<file path="src/rtl/axis_rgb_word_packer_pkg.sv">
// Shared types and constants for the RGB word packer and its geometry counter.
// Latency: none (declarations only). Backpressure: n/a.
package pk_pkg;
  localparam int PK_PIX_W        = 24;
  localparam int PK_WORD_W       = 32;
  localparam int PK_PIX_PER_GRP  = 4;
  localparam int PK_WORD_PER_GRP = 3;

  typedef enum logic [1:0] {PH0, PH1, PH2, PH3} pk_phase_t;

  typedef struct packed {
    logic [7:0] r;
    logic [7:0] g;
    logic [7:0] b;
  } pk_rgb_t;
endpackage

</file>
<file path="src/rtl/axis_rgb_word_packer_geom_counter.sv">
// Column/row position of the pixel currently offered, with first/last flags.
// Latency: flags are combinational from the count; count advances on adv. Backpressure: caller gates adv.
module pk_geom_counter #(
  parameter int IMG_W = 3840,
  parameter int IMG_H = 2160,
  localparam int CW = (IMG_W > 1) ? $clog2(IMG_W) : 1,
  localparam int RW = (IMG_H > 1) ? $clog2(IMG_H) : 1
) (
  input  logic          clk,
  input  logic          rst,
  input  logic          adv,
  output logic [CW-1:0] col,
  output logic [RW-1:0] row,
  output logic          first_of_frame,
  output logic          last_of_line,
  output logic          last_of_frame
);
  import pk_pkg::*;

  assign first_of_frame = (col == '0) && (row == '0);
  assign last_of_line   = (col == CW'(IMG_W - 1));
  assign last_of_frame  = last_of_line && (row == RW'(IMG_H - 1));

  always_ff @(posedge clk) begin
    if (rst) begin
      col <= '0;
      row <= '0;
    end else if (adv) begin
      if (last_of_line) begin
        col <= '0;
        row <= last_of_frame ? '0 : row + RW'(1);
      end else begin
        col <= col + CW'(1);
      end
    end
  end
endmodule

</file>
<file path="src/rtl/axis_rgb_word_packer.sv">
// Packs 24-bit RGB pixels into dense 32-bit words (4 px -> 3 words); PACKER_LINE_LAST_EN adds per-line tlast.
// Latency: 1 cycle from accepting edge to m_axis_tvalid. Backpressure: single output register, s_axis_tready = !m_axis_tvalid || m_axis_tready.
module axis_rgb_word_packer #(
  parameter int PIX_WIDTH      = 24,
  parameter int OUT_WIDTH      = 32,
  parameter int DST_IMG_WIDTH  = 3840,
  parameter int DST_IMG_HEIGHT = 2160
) (
  input  logic                 clk,
  input  logic                 rst,
  input  logic                 s_axis_tvalid,
  output logic                 s_axis_tready,
  input  logic [PIX_WIDTH-1:0] s_axis_tdata,
  input  logic                 s_axis_tlast,
  input  logic                 s_axis_tuser,
  output logic                 m_axis_tvalid,
  input  logic                 m_axis_tready,
  output logic [OUT_WIDTH-1:0] m_axis_tdata,
  output logic [3:0]           m_axis_tkeep,
  output logic                 m_axis_tlast,
  output logic                 m_axis_tuser,
  output logic                 pk_frame_done,
  output logic                 pk_err
);
  import pk_pkg::*;

  localparam int CW = (DST_IMG_WIDTH > 1) ? $clog2(DST_IMG_WIDTH) : 1;
  localparam int RW = (DST_IMG_HEIGHT > 1) ? $clog2(DST_IMG_HEIGHT) : 1;

  if (PIX_WIDTH != PK_PIX_W) begin : g_bad_pix_w
    $error("axis_rgb_word_packer: PIX_WIDTH must be 24");
  end
  if (OUT_WIDTH != PK_WORD_W) begin : g_bad_out_w
    $error("axis_rgb_word_packer: OUT_WIDTH must be 32");
  end
  if ((DST_IMG_WIDTH % PK_PIX_PER_GRP) != 0) begin : g_bad_img_w
    $error("axis_rgb_word_packer: DST_IMG_WIDTH must be a multiple of 4");
  end

  logic          acc;
  logic [CW-1:0] col;
  logic [RW-1:0] row;
  logic          first_of_frame;
  logic          last_of_line;
  logic          last_of_frame;

  pk_phase_t     phase_q, phase_d;
  logic [23:0]   res_q, res_d;
  logic [31:0]   word_d;
  logic          word_vld_d;
  logic          word_last_d;
  logic          word_user_d;
  logic          word_eof_d;
  logic          m_eof_q;
  pk_rgb_t       pix;

  assign pix           = s_axis_tdata;
  assign s_axis_tready = !m_axis_tvalid || m_axis_tready;
  assign acc           = s_axis_tvalid && s_axis_tready;
  assign m_axis_tkeep  = {4{m_axis_tvalid}};
  assign pk_frame_done = m_axis_tvalid && m_axis_tready && m_eof_q;

  pk_geom_counter #(
    .IMG_W (DST_IMG_WIDTH),
    .IMG_H (DST_IMG_HEIGHT)
  ) u_geom (
    .clk            (clk),
    .rst            (rst),
    .adv            (acc),
    .col            (col),
    .row            (row),
    .first_of_frame (first_of_frame),
    .last_of_line   (last_of_line),
    .last_of_frame  (last_of_frame)
  );

  // Residue is kept right-aligned; each phase consumes it from bit 0 upward.
  always_comb begin
    phase_d     = phase_q;
    res_d       = res_q;
    word_d      = '0;
    word_vld_d  = 1'b0;
    word_eof_d  = (phase_q == PH3) && last_of_frame;
    word_user_d = (phase_q == PH1) && (row == '0) && (col == CW'(1));
`ifdef PACKER_LINE_LAST_EN
    word_last_d = (phase_q == PH3) && last_of_line;
`else
    word_last_d = (phase_q == PH3) && last_of_frame;
`endif
    if (acc) begin
      case (phase_q)
        PH0: begin
          res_d   = pix;
          phase_d = PH1;
        end
        PH1: begin
          word_d     = {pix.b, res_q};
          word_vld_d = 1'b1;
          res_d      = {8'h00, pix.r, pix.g};
          phase_d    = PH2;
        end
        PH2: begin
          word_d     = {pix.g, pix.b, res_q[15:0]};
          word_vld_d = 1'b1;
          res_d      = {16'h0000, pix.r};
          phase_d    = PH3;
        end
        default: begin
          word_d     = {pix, res_q[7:0]};
          word_vld_d = 1'b1;
          phase_d    = PH0;
        end
      endcase
    end
  end

  always_ff @(posedge clk) begin
    if (rst) begin
      phase_q       <= PH0;
      res_q         <= '0;
      m_axis_tvalid <= 1'b0;
      m_axis_tdata  <= '0;
      m_axis_tlast  <= 1'b0;
      m_axis_tuser  <= 1'b0;
      m_eof_q       <= 1'b0;
      pk_err        <= 1'b0;
    end else begin
      phase_q <= phase_d;
      res_q   <= res_d;
      if (word_vld_d) begin
        m_axis_tvalid <= 1'b1;
        m_axis_tdata  <= word_d;
        m_axis_tlast  <= word_last_d;
        m_axis_tuser  <= word_user_d;
        m_eof_q       <= word_eof_d;
      end else if (m_axis_tready) begin
        m_axis_tvalid <= 1'b0;
      end
      // Input markers are only checked, never used to resynchronise the counters.
      if (acc && ((s_axis_tlast != last_of_frame) || (s_axis_tuser && !first_of_frame))) begin
        pk_err <= 1'b1;
      end
    end
  end
endmodule
</file>
<file path="config.mk">
export PLATFORM = asap7
export DESIGN_NAME = axis_rgb_word_packer
export DESIGN_NICKNAME = d
export VERILOG_FILES = /design/src/rtl/axis_rgb_word_packer_pkg.sv /design/src/rtl/axis_rgb_word_packer_geom_counter.sv /design/src/rtl/axis_rgb_word_packer.sv
export SDC_FILE = /design/constraint.sdc
export NUM_CORES = 1
export LEC_CHECK = 0
export BUFFER_PORTS_ARGS = -buffer_cell BUFx2_ASAP7_75t_R
export CORE_AREA = 2 2 18.3 18.5
export CORNER = BC
export DETAILED_ROUTE_END_ITERATION = 8
export DIE_AREA = 0 0 20.3 20.5
export MAX_ROUTING_LAYER = M5
export RECOVER_POWER = 50
export SETUP_SLACK_MARGIN = 5.0
export SLEW_MARGIN = 20
export SYNTH_ARGS = -nofsm -noshare
export SYNTH_HDL_FRONTEND = slang
export SYNTH_SLANG_ARGS = --single-unit
</file>
<file path="constraint.sdc">
# times in ps, capacitances in fF
create_clock -name clk -period 375 [get_ports clk]
set_input_delay 18.75 -clock clk [delete_from_list [all_inputs] [get_ports clk]]
set_output_delay 18.75 -clock clk [all_outputs]
set_load 2 [all_outputs]
</file>
==> results of run 1 <==
[cells in the mapped netlist (all sizes together)]
master / count / share of area (%)
AO32: 6 / 1.1
OA21: 12 / 1.9
INV: 83 / 5.6
XOR2: 6 / 1.5
NAND2: 34 / 4.6
OR5: 5 / 0.89
AND2: 44 / 5.9
XNOR2: 4 / 0.98
AND5: 3 / 0.54
NAND3: 2 / 0.49
OR4: 8 / 1.3
AOI211: 2 / 0.54
AO221: 21 / 4.7
BUF: 41 / 4.9
OAI21: 11 / 2.0
AND3: 20 / 2.7
AOI21: 7 / 1.3
NOR2: 12 / 1.6
AND4: 4 / 0.65
OA211: 27 / 4.8
OR2: 11 / 1.5
OAI22: 8 / 1.8
OR3: 19 / 2.7
AO22: 17 / 3.4
DFFHQN: 86 / 38
AO21: 32 / 4.3
[what timing repair did]
| action | in CTS | in global routing |
|---|---|---|
| hold endpoints to repair | 12 | 0 |
| hold buffers | 12 | 0 |
| resized for setup | 0 | 0 |
[area by class of cell]
type	instances	area, um^2	area share (%)
sequential	86	25.08	33.53
inverter	83	3.630	4.855
clock inverter	2	0.2333	0.3120
timing repair buffer	88	6.474	8.657
tap	120	3.499	4.679
clock buffer	14	2.581	3.451
multi-input combinational	315	33.29	44.51
[final timing paths]
kind / start / to / slack [ps]
max: phase_q[1] / m_axis_tdata[20] / 90
min: s_axis_tdata[14] / res_q[6] / 2
max reg2reg: phase_q[1] / m_axis_tdata[20] / 90
min reg2reg: u_geom.row[10] / u_geom.row[10] / 42
[where the power goes]
| group | total, uW | internal, uW | leakage [uW] | switching (uW) |
|---|---|---|---|---|
| clock network | 328 | 193 | 0.00257 | 135 |
| registers | 394 | 380 | 0.0140 | 14.0 |
| logic | 191 | 90.9 | 0.0285 | 99.9 |
[layer usage]
layer / vias to the layer above / share of wire (%) / track usage (%)
M5: 0 / 5.6 / 1.829
M4: 53 / 7.9 / 1.642
M2: 2529 / 44 / 10.79
M3: 231 / 43 / 7.955
M1: 1910 / - / -
M7: - / 0 / -
M6: 0 / 0 / -
[worst max-delay path, cell delays in order (launching register included)]
cell	delay, ps
DFFHQNx1	81
BUFx2	48
INVx1	52
AND2x2	34
AO21x1	16
AO221x1	19
OA211x2	26
[cells in the final DEF (no fill, tap or decap), drive strengths merged]
cell	count
OR4	8
AND5	3
AO22	17
BUF	102
OR3	19
DFFHQN	86
OR2	11
AND4	4
OAI22	8
AOI211	2
OAI21	11
AND2	44
NAND2	34
OR5	5
AO32	6
OA211	27
XNOR2	4
AND3	20
AOI21	7
AO21	32
NAND3	2
XOR2	6
INV	85
OA21	12
NOR2	12
AO221	21
[through the flow]
stage / cell area, um^2 / setup WS, ps / power (uW) / utilization, % / hold slack [ps]
2_1_floorplan: 65.25 / 166.8 / 557.7 / - / 24.72
3_5_place_dp: 71.24 / 118.2 / 598.0 / 27.14 / 41.77
6_report: 74.78 / 90.37 / 912.0 / 28.49 / 2.344
5_1_grt: 74.78 / 82.88 / 938.8 / 28.49 / 0.5016
3_3_place_gp: 71.24 / 121.1 / 597.7 / 27.14 / 40.92
4_1_cts: 74.93 / 112.1 / 918.1 / 28.55 / 0.07169
[sequential cells by signal (all words and copies together) (netlist names)]
| name | cells |
|---|---|
| m_axis_tuser | 1 |
| u_geom.row | 12 |
| m_axis_tvalid | 1 |
| phase_q | 2 |
| u_geom.col | 12 |
| m_eof_q | 1 |
| res_q | 24 |
| pk_err | 1 |
| m_axis_tdata | 32 |
[logic make-up (layout without fill, tap and decap cells)]
kind of cell	after synthesis	count (layout)	synth area share, %
flip-flops	86	86	38.44
buffers and inverters	124	187	10.44
AND/OR/NAND/NOR	162	162	22.95
AO/OA/AOI/OAI	143	143	25.72
XOR/XNOR	10	10	2.458
==> results by group, run 1 <==
Status
  • Status: finished, final reports clean

Yosys
  • Warnings, synthesis: 1
  • Number of distinct library cells after synthesis: 35
  • Seq cells post-synth: 86
  • Syn Area/Cell: 0.1243 um^2
  • Syn Nets: around 560
  • Register area share after synthesis: approximately two fifths
  • Synthesized instance count: roughly 530
  • Syn Std Cell Area: 65.25 um^2

Floorplan
  • Die area: 416.2 um^2
  • Die X: between 20 and 25 um
  • Die height: 20.50 um
  • Core Region: 262.4 um^2
  • Starting density of the core: ~25%
  • # IOs: 72
  • Site row count: 60

Route
  • Wl on M2: approximately 700 um
  • Routed length on M4: 123 um
  • M3 WL: 666 um
  • Drt first pass iters: 4
  • Vias post-DR: approximately 4700
  • Post-Route WL: 1559 um
  • Final ANT Viol Nets: 0
  • Avg WL per Cell: ~2.2 um
  • Iteration-0 DRC Markers: 117
  • Drt drc: 0
  • Vias per inst: about 6.7

CTS
  • Clock Path Buffers: 2
  • Postcts setup bufs: 0
  • Clock Sinks: 86
  • CTS tree: done
  • H-tree depth: 3
  • Worst-skew pair later-pin latency: 50 ps
  • Clk slew on worst S/H paths: 22 ps
  • CTS root buf: BUFx4
  • Cts bufs inserted: 9

GRT
  • Grt total ovfl: 0
  • Largest net degree at the start of global routing: 39
  • Global-route total usage across every layer: 5.875%
  • First-pass GRT wire length: 2381 um
  • Vias in the first global route: 4311

STA
  • Setup TNS: 0 ps
  • Clk_skew: approximately 3.8 ps
  • Pins over their slew limit: 0
  • Tcrit/Tclk final: about three quarters
  • Final setup viols: 0
  • Fmax: around 3500 MHz
  • Slew margin rel.: a little over 60%
  • Tmin final: 284.6 ps
  • RSZ-0062 raised after global routing: false
  • Worst-Margin Slew: 125.0 ps
  • Final hold violations: 0

Cells and area
  • Share of cells above drive strength 1: 36.39%
  • Antenna cell count: 0
  • Area Growth Syn to Fin: 14.61%
  • Number of fill cells: 1242
  • Post-layout instance count excluding filler cells: 708
  • Final layout net count: between 600 and 700

Place
  • Placed Cells incl. Taps: 680
  • RePlAce Congestion: a little under 0.6
  • Dpl hpwl: 1182 um
  • # port buffers: 71

Min path
  • Hold/Removal Path Class: input port to flop
  • Cell depth of the worst hold path: 4

Setup path
  • Crit end category: flop
  • Req. time, crit path: 423 ps
  • Worst Setup Start Kind: flop
  • CP Class: flop to flop
  • CP arrival: 333 ps
  • FF-to-FF path depth: 6
  • Worst-path fanout max: 20

Power and ir drop
  • Leak: 0.04512 uW
  • Maximum vdd drop: 3.267 mV
  • Power per standard cell area: 12200 nW/um^2

Job
  • Max Cap Viol: 0
(Power assumes the default switching activity.)
==> run 2: changes to the inputs <==
Clock period 375 ps to 230 ps, I/O delays scaled along.
==> run 2 against run 1 <==
Via count up 2.9%. Sequential share of layout area decreased by 1.0 points. Sequential power grew 62%. Worst setup slack lost 76 ps. Worst hold slack got worse by 0.77 ps. Non-clock buffer count up 40. Fmax rose by 32%. Clock skew shrank 0.62 ps. Final cell count rose by 5.5%. Combinational power rose by 73%. Critical endpoint is now m_axis_tdata[19]. Power rose by 51%. Flip-flop and latch count did not move.
==> results by group, run 2 (synthesis gave the netlist of run 1 again) <==
CTS
  • PostCTS Resize Cnt: 0 (unchanged)
  • H-tree depth: 3 (unchanged)
  • Worst-skew pair later-pin latency: 50 ps (about the same)
  • Hold Buf Count CTS: 28 (+16)
  • CTS tree: done
  • Clock Sinks: 86 (unchanged)
  • Clock Path Buffers: 2 (unchanged)
  • Postcts setup bufs: 0 (unchanged)
  • Cts bufs inserted: 9 (unchanged)
  • CTS root buf: BUFx4
  • Clk slew on worst S/H paths: 20 ps (about the same)

Place
  • Place WS: 16.67 ps (-101.5 ps)
  • RePlAce Congestion: 0.5764 (-0.93%)
  • Dpl hpwl: 1199 um (+1.4%)
  • # port buffers: 71 (unchanged)

Route
  • Iteration-0 DRC Markers: 127 (+8.5%)
  • Post-Route WL: 1557 um (-0.13%)
  • Drt first pass iters: 4 (unchanged)
  • Vias per inst: 6.505 (-2.5%)
  • Vias post-DR: 4859 (+2.9%)
  • Drt drc: 0 (unchanged)
  • Final ANT Viol Nets: 0 (unchanged)
  • Avg WL per Cell: 2.084 um (-5.3%)

GRT
  • Vias in the first global route: 4408 (+2.3%)
  • Grt total ovfl: 0 (unchanged)
  • Largest net degree at the start of global routing: 30 (-23%)
  • Global-route total usage across every layer: 5.865% (-0.011 points)
  • First-pass GRT wire length: 2355 um (-1.1%)

Cells and area
  • Antenna cell count: 0 (unchanged)
  • Most common cell after layout, fill and taps aside: BUFx2
  • Max reg flops: 32 (unchanged)
  • Post-layout util: 29.40% (+0.91 points)
  • Biggest regs: m_axis_tdata x32, res_q x24
  • Final layout net count: 653 (+6.5%)
  • Largest reg by FF count: m_axis_tdata
  • Commonest cells after routing, fill and taps aside: 104 x BUFx2, 86 x DFFHQNx1, 83 x INVx1
  • Share of cells above drive strength 1: 40.35% (+4.0 points)
  • Area Growth Syn to Fin: 18.26%

Status
  • Status: finished, final reports clean

Setup path
  • Worst Setup Start Kind: flop
  • Reg2reg setup slack: 15 ps (-76 ps)
  • FF-to-FF path depth: 5 (-1)
  • Reg-to-Reg End: m_axis_tdata[19]
  • Setup crit end: m_axis_tdata[19]
  • Reg-to-Reg Start: phase_q[0]
  • Worst-path fanout max: 21 (+5.0%)
  • Crit end category: flop
  • Req. time, crit path: 278 ps (-145 ps)
  • CP Class: flop to flop
  • Worst setup path startpoint: phase_q[0]
  • CP arrival: 264 ps (-69 ps)

STA
  • Clk_skew: 3.194 ps (-0.6165 ps)
  • Setup TNS: 0 ps (unchanged)
  • Worst-Margin Slew: 112.4 ps (-12.61 ps)
  • Post-route setup slack: 14.64 ps (-75.73 ps)
  • Tmin final: 215.4 ps (-69.27 ps)
  • Final hold violations: 0 (unchanged)
  • Tcrit/Tclk final: 93.63% (+18 points)
  • Final setup viols: 0 (unchanged)
  • RSZ-0062 raised after global routing: false
  • Pins over their slew limit: 0 (unchanged)
  • Slew margin rel.: 64.86% (+3.9 points)
  • Fmax: 4643 MHz (+32%)

Floorplan
  • Site row count: 60 (unchanged)
  • Starting density of the core: 24.86% (unchanged)
  • Die X: 20.30 um (unchanged)
  • Die area: 416.2 um^2 (unchanged)
  • Core Region: 262.4 um^2 (unchanged)
  • Die height: 20.50 um (unchanged)
  • # IOs: 72 (unchanged)

Power and ir drop
  • Leak: 0.04738 uW (+5.0%)
  • Maximum vdd drop: 4.298 mV (+32%)
  • Power per standard cell area: 17800 nW/um^2 (+46%)

Min path
  • Cell depth of the worst hold path: 5 (+1)
  • Min-delay src: s_axis_tdata[7]
  • Hold/Removal Path Class: input port to flop

Job
  • Max Cap Viol: 0 (unchanged)
## run 2: cell types whose count changed in the layout (fill, tap and decap cells not counted)
cell	before	now
BUFx24	3	1
BUFx3	4	24
INVx6	2	0
INVx3	0	1
BUFx2	84	104
INVx5	0	2
## run 2: per-stage QoR
stage	instances	hold slack, ps	power (uW)	area, um^2
after global routing	747	0.3598	1413	77.16
after CTS	746	0.03644	1383	77.22
after floorplan	525	17.47	909.2	65.25
after global placement	703	38.75	984.3	73.19
after detailed placement	703	39.37	984.2	73.19
final	747	1.577	1374	77.16
## run 2: final cells by class
cell class | instances | area, um^2
clock buffers | 12 | 1.706
clock inverters | 3 | 0.2770
fillers | 1209 | 185.3
inverters | 83 | 3.630
multi-input cells | 315 | 33.29
flip-flops and latches | 86 | 25.08
well taps | 120 | 3.499
repair buffers | 128 | 9.681
## run 2: how the worst min path moves through the flow
stage                                   to  slack (ps)
after floorplan                   res_q[5]          17
after global placement       m_axis_tvalid          39
after detailed placement     m_axis_tvalid          39
after CTS                           pk_err        0.04
after global routing       m_axis_tdata[8]         0.4
final                     m_axis_tdata[23]           2
## run 2: where the power goes
part / internal, uW / switching, uW
Clock: 200 / 205
Sequential: 619 / 20.1
Combinational: 161 / 169
Total: 980 / 394
## run 2: metal layers
metal / track usage, % / vias up / wire length (um)
M3: 8.026 / 220 / 673
M6: - / 0 / 0
M1: - / 1989 / -
M7: - / - / 0
M4: 1.530 / 57 / 120
M5: 1.751 / 0 / 81
M2: 10.83 / 2593 / 682
## run 2: worst max-delay path, stage by stage, from the launching register on
cell      delay, ps
DFFHQNx1         53
NAND2x1          19
BUFx2            28
NAND2x1          43
AO221x1          37
OA211x2          27
